--- src/rtl/rffe_pkg.sv ---
// Shared definitions for the RFFE SPI arbiter slice.
//   - FSM state encoding used by rffe_spi_arbiter
//   - requester count and spi_ready bit positions
//   - depth_valid(): accepts a bit count for a DATA_W-wide SPI master
package rffe_pkg;

  localparam int NUM_REQ  = 2;
  localparam int RDY_IDLE = 0;  // spi_ready bit: master idle (level)
  localparam int RDY_EOT  = 1;  // spi_ready bit: end of transfer (pulse)
  localparam int CNT_W    = 16; // wait-state cycle counter width

  typedef enum logic [2:0] {
    ST_IDLE      = 3'd0,
    ST_CHECK     = 3'd1,
    ST_LAUNCH    = 3'd2,
    ST_WAIT_ACC  = 3'd3,
    ST_WAIT_DONE = 3'd4,
    ST_RELEASE   = 3'd5
  } state_t;

  // A transfer must move at least one bit and no more than the payload holds.
  function automatic logic depth_valid(input logic [7:0] depth, input int data_w);
    return (depth != 8'd0) && (int'(depth) <= data_w);
  endfunction

endpackage

--- src/rtl/rr_arb2.sv ---
// Two-input round-robin arbiter with its own last-granted pointer.
//   clk, rst_n : clock, asynchronous active-low reset
//   req        : request vector (one bit per requester)
//   update     : load the pointer with upd_idx (the requester just served)
//   upd_idx    : index of the requester to record as last granted
//   gnt        : one-hot winner for the current request vector (combinational)
//   gnt_idx    : index of the winner
//   any_req    : at least one request is pending
// The pointer comes out of reset as "requester 1 was last", so requester 0
// wins the first simultaneous request.
module rr_arb2
  import rffe_pkg::*;
(
  input  logic               clk,
  input  logic               rst_n,
  input  logic [NUM_REQ-1:0] req,
  input  logic               update,
  input  logic               upd_idx,
  output logic [NUM_REQ-1:0] gnt,
  output logic               gnt_idx,
  output logic               any_req
);

  logic last_reg;

  always_ff @(posedge clk or negedge rst_n) begin
    if (!rst_n) begin
      last_reg <= 1'b1;
    end else if (update) begin
      last_reg <= upd_idx;
    end
  end

  assign any_req = |req;

  // On a tie the requester not served last wins; otherwise the lone requester.
  assign gnt_idx = (req == 2'b11) ? ~last_reg : req[1];

  genvar gi;
  generate
    for (gi = 0; gi < NUM_REQ; gi++) begin : g_gnt
      assign gnt[gi] = any_req && (gnt_idx == 1'(gi));
    end
  endgenerate

endmodule

--- src/rtl/rffe_spi_arbiter.sv ---
// Arbitrates two RFFE requesters onto one SPI master.
//   clk, rst_n           : clock, asynchronous active-low reset
//   req[1:0]             : per-requester request level, held until done/err
//   req_dir*/depth*/data*: per-requester transaction fields
//   gnt[1:0]             : one-hot grant, high from arbitration until release
//   done[1:0], err[1:0]  : one-cycle completion / failure pulse to the owner
//   spi_start            : one-cycle launch pulse to the SPI master
//   spi_dir, spi_data_depth, spi_data_tx : fields latched at grant
//   spi_ready[1:0]       : bit0 master idle (level), bit1 end-of-transfer pulse
// All outputs are registered. spi_start is driven from LAUNCH and is visible
// during the first WAIT_ACC cycle, giving three clocks from req to spi_start.
// gnt drops on the same edge that raises done/err so the owner sees both
// together; the round-robin pointer advances during RELEASE.
module rffe_spi_arbiter
  import rffe_pkg::*;
#(
  parameter int DATA_W      = 54,
  parameter int TIMEOUT_CYC = 4096
)(
  input  logic               clk,
  input  logic               rst_n,
  input  logic [NUM_REQ-1:0] req,
  input  logic               req_dir0,
  input  logic               req_dir1,
  input  logic [7:0]         req_depth0,
  input  logic [7:0]         req_depth1,
  input  logic [DATA_W-1:0]  req_data0,
  input  logic [DATA_W-1:0]  req_data1,
  output logic [NUM_REQ-1:0] gnt,
  output logic [NUM_REQ-1:0] done,
  output logic [NUM_REQ-1:0] err,
  output logic               spi_start,
  output logic               spi_dir,
  output logic [7:0]         spi_data_depth,
  output logic [DATA_W-1:0]  spi_data_tx,
  input  logic [1:0]         spi_ready
);

  // Last counter value before the wait budget is exhausted.
  localparam logic [CNT_W-1:0] CNT_LAST = CNT_W'(TIMEOUT_CYC - 1);

  state_t              state_reg, state_next;
  logic [NUM_REQ-1:0]  gnt_reg, gnt_next;
  logic [NUM_REQ-1:0]  done_reg, done_next;
  logic [NUM_REQ-1:0]  err_reg, err_next;
  logic                spi_start_reg, spi_start_next;
  logic                spi_dir_reg, spi_dir_next;
  logic [7:0]          spi_depth_reg, spi_depth_next;
  logic [DATA_W-1:0]   spi_data_reg, spi_data_next;
  logic [CNT_W-1:0]    cnt_reg, cnt_next;
  logic                owner_reg, owner_next;

  logic [NUM_REQ-1:0]  arb_gnt;
  logic                arb_idx;
  logic                arb_any;
  logic                arb_update;

  rr_arb2 u_arb (
    .clk     (clk),
    .rst_n   (rst_n),
    .req     (req),
    .update  (arb_update),
    .upd_idx (owner_reg),
    .gnt     (arb_gnt),
    .gnt_idx (arb_idx),
    .any_req (arb_any)
  );

  always_ff @(posedge clk or negedge rst_n) begin
    if (!rst_n) begin
      state_reg     <= ST_IDLE;
      gnt_reg       <= '0;
      done_reg      <= '0;
      err_reg       <= '0;
      spi_start_reg <= 1'b0;
      spi_dir_reg   <= 1'b0;
      spi_depth_reg <= '0;
      spi_data_reg  <= '0;
      cnt_reg       <= '0;
      owner_reg     <= 1'b0;
    end else begin
      state_reg     <= state_next;
      gnt_reg       <= gnt_next;
      done_reg      <= done_next;
      err_reg       <= err_next;
      spi_start_reg <= spi_start_next;
      spi_dir_reg   <= spi_dir_next;
      spi_depth_reg <= spi_depth_next;
      spi_data_reg  <= spi_data_next;
      cnt_reg       <= cnt_next;
      owner_reg     <= owner_next;
    end
  end

  always_comb begin
    state_next     = state_reg;
    gnt_next       = gnt_reg;
    done_next      = '0;
    err_next       = '0;
    spi_start_next = 1'b0;
    spi_dir_next   = spi_dir_reg;
    spi_depth_next = spi_depth_reg;
    spi_data_next  = spi_data_reg;
    cnt_next       = cnt_reg;
    owner_next     = owner_reg;
    arb_update     = 1'b0;

    case (state_reg)
      ST_IDLE: begin
        if (arb_any && spi_ready[RDY_IDLE]) begin
          gnt_next       = arb_gnt;
          owner_next     = arb_idx;
          // Fields are captured once here; the requester may change them freely
          // afterwards without disturbing the transfer in flight.
          spi_dir_next   = arb_idx ? req_dir1   : req_dir0;
          spi_depth_next = arb_idx ? req_depth1 : req_depth0;
          spi_data_next  = arb_idx ? req_data1  : req_data0;
          state_next     = ST_CHECK;
        end
      end

      ST_CHECK: begin
        if (!depth_valid(spi_depth_reg, DATA_W)) begin
          err_next   = gnt_reg;
          gnt_next   = '0;
          state_next = ST_RELEASE;
        end else begin
          state_next = ST_LAUNCH;
        end
      end

      ST_LAUNCH: begin
        spi_start_next = 1'b1;
        cnt_next       = '0;
        state_next     = ST_WAIT_ACC;
      end

      ST_WAIT_ACC: begin
        // A very short transfer can end before idle is ever seen low.
        if (spi_ready[RDY_EOT]) begin
          done_next  = gnt_reg;
          gnt_next   = '0;
          state_next = ST_RELEASE;
        end else if (!spi_ready[RDY_IDLE]) begin
          cnt_next   = '0;
          state_next = ST_WAIT_DONE;
        end else if (cnt_reg == CNT_LAST) begin
          err_next   = gnt_reg;
          gnt_next   = '0;
          state_next = ST_RELEASE;
        end else begin
          cnt_next = cnt_reg + 1'b1;
        end
      end

      ST_WAIT_DONE: begin
        if (spi_ready[RDY_EOT]) begin
          done_next  = gnt_reg;
          gnt_next   = '0;
          state_next = ST_RELEASE;
        end else if (cnt_reg == CNT_LAST) begin
          err_next   = gnt_reg;
          gnt_next   = '0;
          state_next = ST_RELEASE;
        end else begin
          cnt_next = cnt_reg + 1'b1;
        end
      end

      ST_RELEASE: begin
        gnt_next   = '0;
        arb_update = 1'b1;
        state_next = ST_IDLE;
      end

      default: begin
        gnt_next   = '0;
        state_next = ST_IDLE;
      end
    endcase
  end

  assign gnt            = gnt_reg;
  assign done           = done_reg;
  assign err            = err_reg;
  assign spi_start      = spi_start_reg;
  assign spi_dir        = spi_dir_reg;
  assign spi_data_depth = spi_depth_reg;
  assign spi_data_tx    = spi_data_reg;

endmodule

--- config.mk ---
export PLATFORM = asap7
export DESIGN_NAME = rffe_spi_arbiter
export DESIGN_NICKNAME = d
export VERILOG_FILES = /design/src/rtl/rffe_pkg.sv /design/src/rtl/rr_arb2.sv /design/src/rtl/rffe_spi_arbiter.sv
export SDC_FILE = /design/constraint.sdc
export NUM_CORES = 1
export LEC_CHECK = 0
export ABC_AREA = 1
export ABC_CLOCK_PERIOD_IN_PS = 410
export BUFFER_PORTS_ARGS = -buffer_cell BUFx2_ASAP7_75t_R
export CORE_MARGIN = 1.5
export CORE_UTILIZATION = 55
export CORNER = BC
export CTS_CLUSTER_SIZE = 8
export DETAILED_ROUTE_END_ITERATION = 16
export HOLD_SLACK_MARGIN = 5.0
export PLACE_DENSITY = 0.95
export SLEW_MARGIN = 20
export SYNTH_ARGS = -nofsm -noshare
export SYNTH_HDL_FRONTEND = slang
export SYNTH_SLANG_ARGS = --single-unit
--- constraint.sdc ---
# times in ps, capacitances in fF
create_clock -name clk -period 410 [get_ports clk]
set_input_delay 82 -clock clk [delete_from_list [all_inputs] [get_ports clk]]
set_output_delay 82 -clock clk [all_outputs]
set_load 2 [all_outputs]
--- asap7_excerpts/config.mk ---
# Some lines of asap7/config.mk
# The design's config.mk overrides what is set with ?=.
export DONT_USE_CELLS          = *x1p*_ASAP7* *xp*_ASAP7*
export DONT_USE_CELLS          += SDF* ICG*
export MIN_ROUTING_LAYER       ?= M2
export MIN_CLK_ROUTING_LAYER   ?= M4
export MAX_ROUTING_LAYER       ?= M7
--- asap7_excerpts/tech.lef ---
# Some lines of asap7/lef/asap7_tech_1x_201209.lef
LAYER M1
  TYPE ROUTING ;
  DIRECTION VERTICAL ;
  PITCH 0.036 ;
  WIDTH 0.018 ;
END M1
LAYER M2
  TYPE ROUTING ;
  DIRECTION HORIZONTAL ;
  WIDTH 0.018 ;
  PITCH 0.045 0.036 ;
END M2
LAYER M3
  TYPE ROUTING ;
  DIRECTION VERTICAL ;
  PITCH 0.036 ;
  WIDTH 0.018 ;
END M3
LAYER M4
  TYPE ROUTING ;
  DIRECTION HORIZONTAL ;
  PITCH 0.048 ;
  WIDTH 0.024 ;
END M4
LAYER M5
  TYPE ROUTING ;
  DIRECTION VERTICAL ;
  PITCH 0.048 ;
  WIDTH 0.024 ;
END M5
LAYER M6
  TYPE ROUTING ;
  DIRECTION HORIZONTAL ;
  PITCH 0.064 ;
  WIDTH 0.032 ;
END M6
LAYER M7
  TYPE ROUTING ;
  DIRECTION VERTICAL ;
  PITCH 0.064 ;
  WIDTH 0.032 ;
  TYPE ROUTING ;
  DIRECTION VERTICAL ;
END M7
# Some lines of asap7/lef/asap7sc7p5t_28_R_1x_220121a.lef
SITE asap7sc7p5t
  CLASS CORE ;
  SIZE 0.054 BY 0.270 ;
END asap7sc7p5t
--- asap7_excerpts/setRC.tcl ---
# Some lines of asap7/setRC.tcl
# kohm/um and fF/um, for estimates until the routed wires are extracted.
set_layer_rc -layer M2 -resistance 4.62311E-02 -capacitance 1.84542E-01
set_layer_rc -layer M3 -resistance 3.63251E-02 -capacitance 1.53955E-01
set_layer_rc -layer M4 -resistance 2.03083E-02 -capacitance 1.89434E-01
set_layer_rc -layer M5 -resistance 1.93005E-02 -capacitance 1.71593E-01
set_layer_rc -layer M6 -resistance 1.18619E-02 -capacitance 1.76146E-01
set_layer_rc -layer M7 -resistance 1.25311E-02 -capacitance 1.47030E-01
set_wire_rc -signal -resistance 3.23151E-02 -capacitance 1.73323E-01
set_wire_rc -clock -resistance 5.13971E-02 -capacitance 1.44549E-01
--- asap7_excerpts/cells.lib ---
/* An excerpt, not the whole library; the values are those that the flow read. It holds, for a
   selection of cell families, the type with the most instances after synthesis (run 1). Some cells
   of the worst setup path after layout (run 1) are included. Delay tables are given for some arcs
   of that path. The other tables are samples, cut to their first index points. All files have the
   units and conditions of the first. Everything else is left out. */
/* asap7/lib/NLDM/asap7sc7p5t_AO_RVT_FF_nldm_211120.lib.gz */
library (asap7sc7p5t_AO_RVT_FF_nldm_211120) {
  delay_model : table_lookup;
  capacitive_load_unit (1,ff);
  leakage_power_unit : "1pW";
  time_unit : "1ps";
  voltage_unit : "1V";
  nom_temperature : 0;
  nom_voltage : 0.77;
  operating_conditions (PVT_0P77V_0C) {
    process : 1;
    temperature : 0;
    voltage : 0.77;
  }
  cell (AO21x1_ASAP7_75t_R) {
    area : 0.08748;
    leakage_power () {
      value : 82.0151;
    }
    pin (Y) {
      direction : output;
      function : "(A1 * A2) + (B)";
      max_capacitance : 46.08;
    }
    pin (A1) {
      direction : input;
      capacitance : 0.620008;
    }
    pin (A2) {
      direction : input;
      capacitance : 0.634173;
    }
    pin (B) {
      direction : input;
      capacitance : 0.634463;
    }
  }
}
/* asap7/lib/NLDM/asap7sc7p5t_INVBUF_RVT_FF_nldm_220122.lib.gz */
library (asap7sc7p5t_INVBUF_RVT_FF_nldm_211120) {
  cell (INVx1_ASAP7_75t_R) {
    area : 0.04374;
    leakage_power () {
      value : 32.6162;
    }
    pin (Y) {
      direction : output;
      function : "!A";
      max_capacitance : 46.08;
    }
    pin (A) {
      direction : input;
      capacitance : 0.683716;
    }
  }
}
/* asap7/lib/NLDM/asap7sc7p5t_SIMPLE_RVT_FF_nldm_211120.lib.gz */
library (asap7sc7p5t_SIMPLE_RVT_FF_nldm_250407) {
  lu_table_template (delay_template_7x7) {
    variable_1 : input_net_transition;
    variable_2 : total_output_net_capacitance;
  }
  cell (AND2x2_ASAP7_75t_R) {
    area : 0.08748;
    pin (Y) {
      direction : output;
      function : "(A * B)";
      max_capacitance : 92.16;
      timing () {
        related_pin : "B";
        timing_sense : positive_unate;
        timing_type : combinational;
        cell_fall (delay_template_7x7) {
          index_1 ("5, 10, 20, 40, 80, 160, 320");
          index_2 ("1.44, 2.88, 5.76, 11.52, 23.04, 46.08, 92.16");
          values ( \
            "13.9294, 16.1726, 19.993, 26.9498, 40.448, 67.2566, 120.767", \
            "15.5715, 17.8149, 21.6388, 28.6146, 42.1023, 68.8939, 122.448", \
            "18.7696, 20.9977, 24.8384, 31.8057, 45.2973, 72.1149, 125.675", \
            "23.5796, 25.9486, 29.8863, 36.932, 50.426, 77.243, 130.764", \
            "30.38, 32.9329, 37.0757, 44.2087, 57.7727, 84.57, 138.107", \
            "40.1348, 43.0062, 47.404, 54.7516, 68.3536, 95.1079, 148.678", \
            "54.5025, 57.6843, 62.6229, 70.5026, 84.3015, 110.899, 164.382" \
          );
        }
      }
    }
    pin (A) {
      direction : input;
      capacitance : 0.565527;
    }
    pin (B) {
      direction : input;
      capacitance : 0.577011;
    }
  }
  cell (NAND2x1_ASAP7_75t_R) {
    area : 0.08748;
    pin (Y) {
      direction : output;
      function : "(!A) + (!B)";
      max_capacitance : 46.08;
      timing () {
        related_pin : "B";
        timing_sense : negative_unate;
        timing_type : combinational;
        cell_rise (delay_template_7x7) {
          index_1 ("5, 10, 20, 40, 80, 160, 320");
          index_2 ("0.72, 1.44, 2.88, 5.76, 11.52, 23.04, 46.08");
          values ( \
            "6.22961, 8.31209, 12.2772, 19.9626, 35.14, 65.3641, 125.764", \
            "7.80387, 9.91639, 13.8902, 21.6295, 36.8554, 67.1283, 127.512", \
            "10.0462, 12.84, 17.2648, 25.0184, 40.2995, 70.6058, 131.058", \
            "13.3297, 16.99, 22.7989, 31.8865, 47.2529, 77.6117, 138.115", \
            "18.2496, 23.0692, 30.6842, 42.7136, 61.0688, 91.7357, 152.261", \
            "25.8527, 32.0535, 42.1948, 58.0262, 82.2779, 119.461, 180.477", \
            "38.1517, 46.3585, 59.5284, 80.5217, 112.785, 161.697, 236.168" \
          );
        }
      }
    }
    pin (A) {
      direction : input;
      capacitance : 1.07898;
    }
    pin (B) {
      direction : input;
      capacitance : 1.08055;
    }
  }
  cell (NOR2x1_ASAP7_75t_R) {
    area : 0.08748;
    cell_leakage_power : 45.8729;
    leakage_power () {
      value : 45.8729;
    }
    pin (Y) {
      direction : output;
      function : "(!A * !B)";
      max_capacitance : 46.08;
      timing () {
        related_pin : "B";
        timing_sense : negative_unate;
        timing_type : combinational;
        cell_rise (delay_template_7x7) {
          index_1 ("5, 10, 20, 40, 80, 160, 320");
          index_2 ("0.72, 1.44, 2.88, 5.76, 11.52, 23.04, 46.08");
          values ( \
            "5.97304, 7.93538, 11.7201, 19.1487, 33.8854, 63.3077, 122.093", \
            "7.35075, 9.4301, 13.2457, 20.7021, 35.4657, 64.9064, 123.721", \
            "9.11875, 11.9025, 16.3684, 23.8618, 38.6546, 68.128, 126.977", \
            "11.4874, 15.1058, 20.9371, 30.0901, 45.1159, 74.5354, 133.43", \
            "14.5919, 19.3293, 27.0275, 39.0425, 57.5385, 87.6138, 146.398", \
            "18.7822, 24.9336, 34.8863, 50.7146, 75.1764, 112.421, 172.605", \
            "24.3169, 32.3296, 45.2711, 65.9873, 98.0907, 147.468, 222.148" \
          );
        }
      }
    }
    pin (A) {
      direction : input;
      capacitance : 1.08944;
    }
    pin (B) {
      direction : input;
      capacitance : 1.10419;
    }
  }
}
/* asap7/lib/NLDM/asap7sc7p5t_SEQ_RVT_FF_nldm_220123.lib */
library (asap7sc7p5t_SEQ_RVT_FF_nldm_220123) {
  power_lut_template (passive_power_template_7x1) {
    variable_1 : input_transition_time;
  }
  cell (DFFASRHQNx1_ASAP7_75t_R) {
    area : 0.37908;
    leakage_power () {
      value : 190.671;
    }
    pin (QN) {
      direction : output;
      function : "IQN";
      max_capacitance : 46.08;
    }
    pin (CLK) {
      direction : input;
      capacitance : 0.503152;
      internal_power () {
        when : "(!D * !RESETN * !SETN * !QN)";
        rise_power (passive_power_template_7x1) {
          index_1 ("5, 10");
          values ( \
            "0.3345, 0.32966" \
          );
        }
      }
    }
    pin (D) {
      direction : input;
      capacitance : 0.623429;
    }
    pin (RESETN) {
      direction : input;
      capacitance : 0.802909;
    }
    pin (SETN) {
      direction : input;
      capacitance : 1.16446;
    }
    ff (IQN,IQNN) {
      clear : "!SETN";
      clocked_on : "CLK";
      next_state : "!D";
      preset : "!RESETN";
    }
  }
}
; ---- Use of the excerpt's cells after synthesis (run 1)
[synth_cells_by_type]
columns = cell_type, n, total_area_um2
row1 = AO21x1, 133, 11.635
row2 = NOR2x1, 94, 8.223
row3 = INVx1, 93, 4.068
row4 = DFFASRHQNx1, 91, 34.496
row5 = AND2x2, 72, 6.299
row6 = NAND2x1, 28, 2.449
row7 = other types (23), 104, 11.343
row8 = total, 615, 78.513

; ---- Worst setup path after layout (run 1), arc by arc
; With extracted wires. A load is pins plus wire; the timer also models wire resistance, so a delay can differ from the table's value at that load.
[layout_launch]
kind = flip-flop to flip-flop
launch_clk_at_ps = 47.2
[layout_arcs]
columns = cell_type, arc, edges, wire_delay_in_ps, input_transition_ps, fanout, load_fF, arc_delay_ps, out_arrival_ps
row1 = DFFASRHQNx1, CLK to QN, rise to fall, 0.0, 19.5, 6, 7.52, 64.5, 111.7
row2 = AND2x2, B to Y, fall to fall, 1.7, 51.9, 2, 2.58, 27.4, 140.9
row3 = NAND2x1, B to Y, fall to rise, 0.2, 11.5, 2, 2.02, 11.9, 153.0
row4 = INVx1, A to Y, rise to fall, 0.1, 27.1, 2, 1.92, 12.7, 165.8
row5 = AND2x4, A to Y, fall to fall, 0.2, 16.2, 50, 50.62, 30.1, 196.1
row6 = BUFx6f, A to Y, fall to fall, 18.7, 94.1, 50, 48.93, 38.8, 253.6
row7 = NOR2x1, B to Y, fall to rise, 21.4, 82.4, 1, 0.75, 14.9, 289.9
row8 = AO21x1, B to Y, rise to rise, 0.0, 20.0, 1, 0.72, 13.9, 303.9
[layout_capture]
t_arrival_ps = 304.0
required_time_ps = 444.6
slack_ps = 140.6

==> results of run 1 <==
## placed cells by master, fill, tap and decap left out
master / n
AO31x2: 2
INVx3: 1
NOR2x1: 94
AND3x1: 10
OR2x2: 2
OAI22x1: 1
AND4x1: 1
OAI21x1: 18
INVx6: 1
INVx4: 2
NAND3x1: 2
BUFx6f: 3
OA21x2: 6
BUFx12: 2
INVx5: 1
AND2x2: 71
NAND2x2: 2
AO21x1: 133
NOR3x1: 4
BUFx3: 2
INVx1: 93
BUFx4: 9
OR4x1: 1
AOI21x1: 14
BUFx2: 201
AOI211x1: 1
XOR2x2: 1
AND2x4: 1
TIEHIx1: 91
NAND2x1: 28
DFFASRHQNx1: 91
NOR2x2: 3
BUFx8: 3
## layout make-up
cell class                 instances  share of cell area (%)
tap                               86                    2.52
clock inverter                     2                   0.161
clock buffer                      14                    1.92
tie                               91                    4.00
sequential                        91                    34.6
multi-input combinational        395                    37.1
timing repair buffer             206                    15.3
inverter                          96                    4.39
## Yosys cell counts (2+ instances only)
library cell	n
AO21x1	133
NOR3x1	4
AND3x1	10
OAI21x1	18
BUFx6f	2
BUFx2	23
INVx1	93
BUFx3	6
NAND2x1	28
AOI21x1	14
AND2x2	72
DFFASRHQNx1	91
NAND2x2	2
NOR2x2	3
NAND3x1	2
OR2x2	2
AO31x2	2
OA21x2	6
NOR2x1	94
## kinds of logic after synthesis
kind of cell           Yosys count  share of synthesized area (%)
AO/OA/AOI/OAI                  175                           21.4
XOR/XNOR                         1                          0.204
buffers and inverters          128                           9.08
flip-flops                      91                           43.9
other                            1                         0.0557
AND/OR/NAND/NOR                219                           25.4
## worst register-to-register path, stage delays in order (launching register included)
cell,delay [ps]
DFFASRHQNx1,65
AND2x2,29
NAND2x1,12
INVx1,13
AND2x4,30
BUFx6f,58
NOR2x1,36
AO21x1,14
## metal layers
metal  vias to the layer above  global-route usage (%)  part of all wire (%)
M1                        2377                       -                     -
M2                        3053                    17.3                    30
M3                         445                    17.9                    46
M4                         125                    6.66                    17
M5                           0                    4.38                   6.8
M6                           0                       0                     0
M7                           -                       0                     0
## stage by stage
step                      cell area [µm²]  power (µW)  instances  utilization (%)
after floorplan                      82.4        1240        705                -
after global placement               97.5        1430        965             70.4
after detailed placement             97.5        1440        965             70.4
after CTS                            99.6        1670        981             71.9
after global routing                 99.6        1730        981             71.9
final                                99.6        1670        981             71.9
## power breakdown
part           internal [µW]  leakage (µW)  switching (µW)
Combinational            396        0.0358             435
Clock                    121       0.00171             113
Sequential               487        0.0101             119
## worst min-delay path by stage
stage	endpoint	cells past startpoint	slack [ps]	startpoint
2_1_floorplan	err[0]$_DFF_PN0_	1	36	gnt[0]$_DFFE_PN0P_
3_3_place_gp	err[1]$_DFF_PN0_	1	36	gnt[1]$_DFFE_PN0P_
3_5_place_dp	err[1]$_DFF_PN0_	1	38	gnt[1]$_DFFE_PN0P_
4_1_cts	err[0]$_DFF_PN0_	1	37	gnt[0]$_DFFE_PN0P_
5_1_grt	err[0]$_DFF_PN0_	1	38	gnt[0]$_DFFE_PN0P_
6_report	err[0]$_DFF_PN0_	1	36	gnt[0]$_DFFE_PN0P_
==> run_results.csv, run 1 <==
group,metric,value,unit
critical_path,start_kind,"register",
timing,tightest_slew,171,ps
logic_synthesis,syn_inst,615,
critical_path,path_buf_inv,2,
critical_path,cp_top_family,"simple AND/OR/NAND/NOR gates",
floorplanning,placementRows,43,
layout,antenna_cells,0,
layout,fin_nets,1022,
clocking,cts_made_buffers,9,
floorplanning,start_util,56.7,%
job,maxCapViolations,0,
detailed_routing,routedWlPerCell,1.76,µm
timing,hold_viol,0,
critical_path,slowest_delay,65,ps
floorplanning,num_io_pins,202,
timing,fin_hold_ws,36.1,ps
detailed_routing,drtAntennaViolNets,0,
layout,layout-drive-gt1-share,35.0,%
floorplanning,core_area,139,µm²
outcome,status,"completed",
logic_synthesis,yosys-top-cells-area,"DFFASRHQNx1, AO21x1, NOR2x1",
timing,rsz0062_at_grt,"false",
detailed_routing,first_pass_iters,3,
critical_path,slowest_stage,"DFFASRHQNx1",
clocking,cts_root_buffer,"BUFx4",
clocking,cts_tree,"done",
logic_synthesis,async_flop_share,100,%
critical_path,required,445,ps
floorplanning,die_area,223,µm²
worst_hold_path,hold_class,"register to register",
place,place.gp.congestion,0.552,
timing,fin_worst_skew,3.09,ps
power_and_ir_drop,power_density,16800,nW/µm²
logic_synthesis,synth-main-ff-cell,"DFFASRHQNx1",
critical_path,rr_startpoint,"state_reg[2]$_DFFE_PN0P_",
critical_path,cp.depth,7,
critical_path,path_class,"register to register",
timing,finalCritPeriodShare,65.7,%
detailed_routing,route.m4.wl,288,µm
critical_path,arrival,304,ps
layout,fillers,699,
grt,grt_pass1_vias,5751,
logic_synthesis,netlist_area,78.5,µm²
timing,drv_slew,0,
power_and_ir_drop,p_leak,0.0476,µW
timing,setup_slack,141,ps
detailed_routing,wl_m2,523,µm
layout,area.growth.synth_to_final,26.9,%
detailed_routing,num_vias,6000,
place,portBuffers,201,
layout,layout.area.seq,34.5,µm²
logic_synthesis,syn_area_per_cell,0.128,µm²
grt,grt_start_max_net_pins,65,
grt,overflow,0,
power_and_ir_drop,vdd_drop_max,5.14,mV
critical_path,r2r-end,"spi_data_tx[34]$_DFFE_PN0P_",
layout,multiInputGateArea,36.9,µm²
logic_synthesis,synth.distinct_cells,29,
detailed_routing,drtIter0Drc,142,
grt,grt_use_total,9.34,%
clocking,clk_pin_slew,20,ps
clocking,cts_setup_buffers,0,
place,dp_worst_setup_slack,143,ps
timing,finalSetupTns,0,ps
timing,fmax,3710,MHz
clocking,cts_hold_buffers,0,
logic_synthesis,synth_warnings,1,
place,hpwlAfterDp,1.39,mm
critical_path,crit_path_max_fanout,50,
clocking,htreeDepth,3,
detailed_routing,wl_m3,793,µm
critical_path,crit_start,"state_reg[2]$_DFFE_PN0P_",
critical_path,r2r_cells,7,
floorplanning,die_h,14.9,µm
layout,largest_reg_flops,54,
timing,fin_crit,269,ps
critical_path,endpoint,"spi_data_tx[34]$_DFFE_PN0P_",
clocking,clkSinkCount,91,
logic_synthesis,synth_top_cell_by_area,"DFFASRHQNx1",
logic_synthesis,ys_seq_elements,91,
critical_path,end_kind,"register",
logic_synthesis,seq_area_frac_synth,43.9,%
detailed_routing,wirelength,1.72,mm
timing,finalSetupViolations,0,
clocking,cts_buffer_depth,2,
clocking,cts_resized,0,
clocking,clk_latency,48,ps
logic_synthesis,yosys.area.top_type_share,43.9,%
detailed_routing,vias_per_cell,6.12,
floorplanning,die_w,14.9,µm
critical_path,reg2reg_slack,141,ps
timing,slew_headroom,46.6,%
grt,grt_first_pass_wirelength,2.73,mm
critical_path,path_cells,"AND2x2 -> NAND2x1 -> INVx1 -> AND2x4 -> BUFx6f -> NOR2x1 -> AO21x1",
detailed_routing,post-route-drc-count,0,
Power figures use the tool's default switching activity.
==> run 2, diff against run 1 <==
--- a/config.mk
+++ b/config.mk
@@ -6,15 +6,15 @@
 export NUM_CORES = 1
 export LEC_CHECK = 0
 export ABC_AREA = 1
-export ABC_CLOCK_PERIOD_IN_PS = 410
+export ABC_CLOCK_PERIOD_IN_PS = 250
 export BUFFER_PORTS_ARGS = -buffer_cell BUFx2_ASAP7_75t_R
 export CORE_MARGIN = 1.5
-export CORE_UTILIZATION = 55
+export CORE_UTILIZATION = 53
 export CORNER = BC
 export CTS_CLUSTER_SIZE = 8
 export DETAILED_ROUTE_END_ITERATION = 16
 export HOLD_SLACK_MARGIN = 5.0
-export PLACE_DENSITY = 0.95
+export PLACE_DENSITY = 0.93
 export SLEW_MARGIN = 20
 export SYNTH_ARGS = -nofsm -noshare
 export SYNTH_HDL_FRONTEND = slang
==> constraint.sdc (replaced) <==
# times in ps, capacitances in fF
create_clock -name clk -period 250 [get_ports clk]
set_input_delay 50 -clock clk [delete_from_list [all_inputs] [get_ports clk]]
set_output_delay 50 -clock clk [all_outputs]
set_load 2 [all_outputs]
==> run_results.csv, run 2 (synthesized netlist as in run 1, its figures left out) <==
group,metric,value,unit
clocking,cts_root_buffer,"BUFx4",
timing,finalCritPeriodShare,91.8,%
place,portBuffers,201,
job,maxCapViolations,0,
detailed_routing,wl_m3,823,µm
floorplanning,die_area,230,µm²
timing,fmax,4360,MHz
layout,largest_reg_flops,54,
floorplanning,die_h,15.2,µm
timing,hold_viol,0,
critical_path,crit_start,"state_reg[1]$_DFFE_PN0P_",
layout,layout-drive-gt1-share,35.6,%
detailed_routing,wl_m2,553,µm
critical_path,path_cells,"NAND3x1 -> INVx1 -> OAI21x1 -> NAND2x1 -> BUFx3 -> NOR2x1 -> AO31x2",
layout,fin_nets,1031,
layout,final_util,69.4,%
grt,grt_start_max_net_pins,47,
grt,overflow,0,
outcome,status,"completed",
clocking,cts_buffer_depth,2,
timing,drv_slew,0,
layout,final_cell_mix,"BUFx2, AO21x1, NOR2x1, INVx1",
power_and_ir_drop,p_total,2690,µW
worst_hold_path,hold_class,"input pin to asynchronous set/reset pin",
timing,tightest_slew,110,ps
layout,layout_commonest_cell,"BUFx2",
critical_path,cp_top_family,"flip-flops",
power_and_ir_drop,power_density,26900,nW/µm²
grt,grt_first_pass_wirelength,2.80,mm
critical_path,arrival,265,ps
layout,area.growth.synth_to_final,27.5,%
critical_path,path_buf_inv,2,
floorplanning,start_util,54.4,%
place,placed_area,98.5,µm²
clocking,clk_latency,48,ps
detailed_routing,vias_per_cell,6.00,
detailed_routing,drtAntennaViolNets,0,
clocking,cts_hold_buffers,0,
detailed_routing,post-route-drc-count,0,
clocking,cts_setup_buffers,0,
timing,fin_worst_skew,3.14,ps
clocking,cts_tree,"done",
detailed_routing,drtIter0Drc,126,
critical_path,slowest_delay,67,ps
clocking,cts_made_buffers,9,
place,place.gp.congestion,0.554,
clocking,cts_resized,0,
detailed_routing,first_pass_iters,4,
clocking,clk_pin_slew,20,ps
timing,rsz0062_at_grt,"false",
clocking,htreeDepth,3,
place,hpwlAfterDp,1.46,mm
timing,fin_crit,230,ps
floorplanning,core_area,144,µm²
grt,grt_pass1_vias,5763,
floorplanning,num_io_pins,202,
critical_path,required,285,ps
detailed_routing,num_vias,5948,
timing,finalSetupTns,0,ps
critical_path,end_kind,"register",
power_and_ir_drop,p_leak,0.0481,µW
critical_path,crit_path_max_fanout,8,
detailed_routing,route.m4.wl,247,µm
clocking,clkSinkCount,91,
critical_path,rr_startpoint,"state_reg[1]$_DFFE_PN0P_",
timing,slew_headroom,65.8,%
layout,antenna_cells,0,
critical_path,slowest_stage,"DFFASRHQNx1",
critical_path,path_class,"register to register",
power_and_ir_drop,vdd_drop_max,8.41,mV
layout,finalInstanceArea,100,µm²
detailed_routing,wirelength,1.77,mm
floorplanning,placementRows,44,
floorplanning,die_w,15.2,µm
timing,finalSetupViolations,0,
grt,grt_use_total,9.55,%
detailed_routing,routedWlPerCell,1.78,µm
critical_path,start_kind,"register",
run 2: changes by cell type in the layout (fill, tap and decap cells not counted):
cell,previous run,this run
BUFx12,2,0
BUFx2,201,204
BUFx3,2,8
BUFx6f,3,6
BUFx8,3,1
INVx3,1,0
INVx4,2,3
INVx5,1,2
run 2: layout make-up:
cell class	count	area [µm²]
fill	754	44.2
multi-input combinational	395	36.9
sequential	91	34.5
timing repair buffer	215	16.2
inverter	96	4.37
tie	91	3.98
tap	88	2.57
clock buffer	13	1.31
clock inverter	3	0.277
run 2: worst paths after layout:
kind	endpoint	slack, ps	cells after the start
setup / recovery	cnt_reg[6]$_DFFE_PN0P_	20	7
hold / removal	spi_data_tx[27]$_DFFE_PN0P_	11	1
setup reg to reg	cnt_reg[6]$_DFFE_PN0P_	20	7
hold reg to reg	err[0]$_DFF_PN0_	37	1
max in group asynchronous	spi_data_tx[41]$_DFFE_PN0P_	160	2
min in group clk	done[0]$_DFF_PN0_	15	2
run 2: power by group:
group | switching [µW] | internal [µW] | leakage [µW]
registers | 193 | 798 | 0.0101
clock network | 186 | 128 | 0.00118
logic | 725 | 660 | 0.0368
run 2: metrics by stage:
step,hold WS [ps],worst slack (ps),std cells
after floorplan,24.2,34.8,705
after global placement,36.4,29.8,976
after detailed placement,37.7,26.9,976
after CTS,13.2,22.8,992
after global routing,10.1,13.2,992
final,11.4,20.5,992
run 2: per-layer routing:
metal	vias up	GRT usage (%)	part of all wire, %
M4	128	5.57	14
M1	2395	-	-
M3	420	18.4	47
M5	0	5.09	8.0
M6	0	0	0
M2	3005	18.2	31
M7	-	0	0
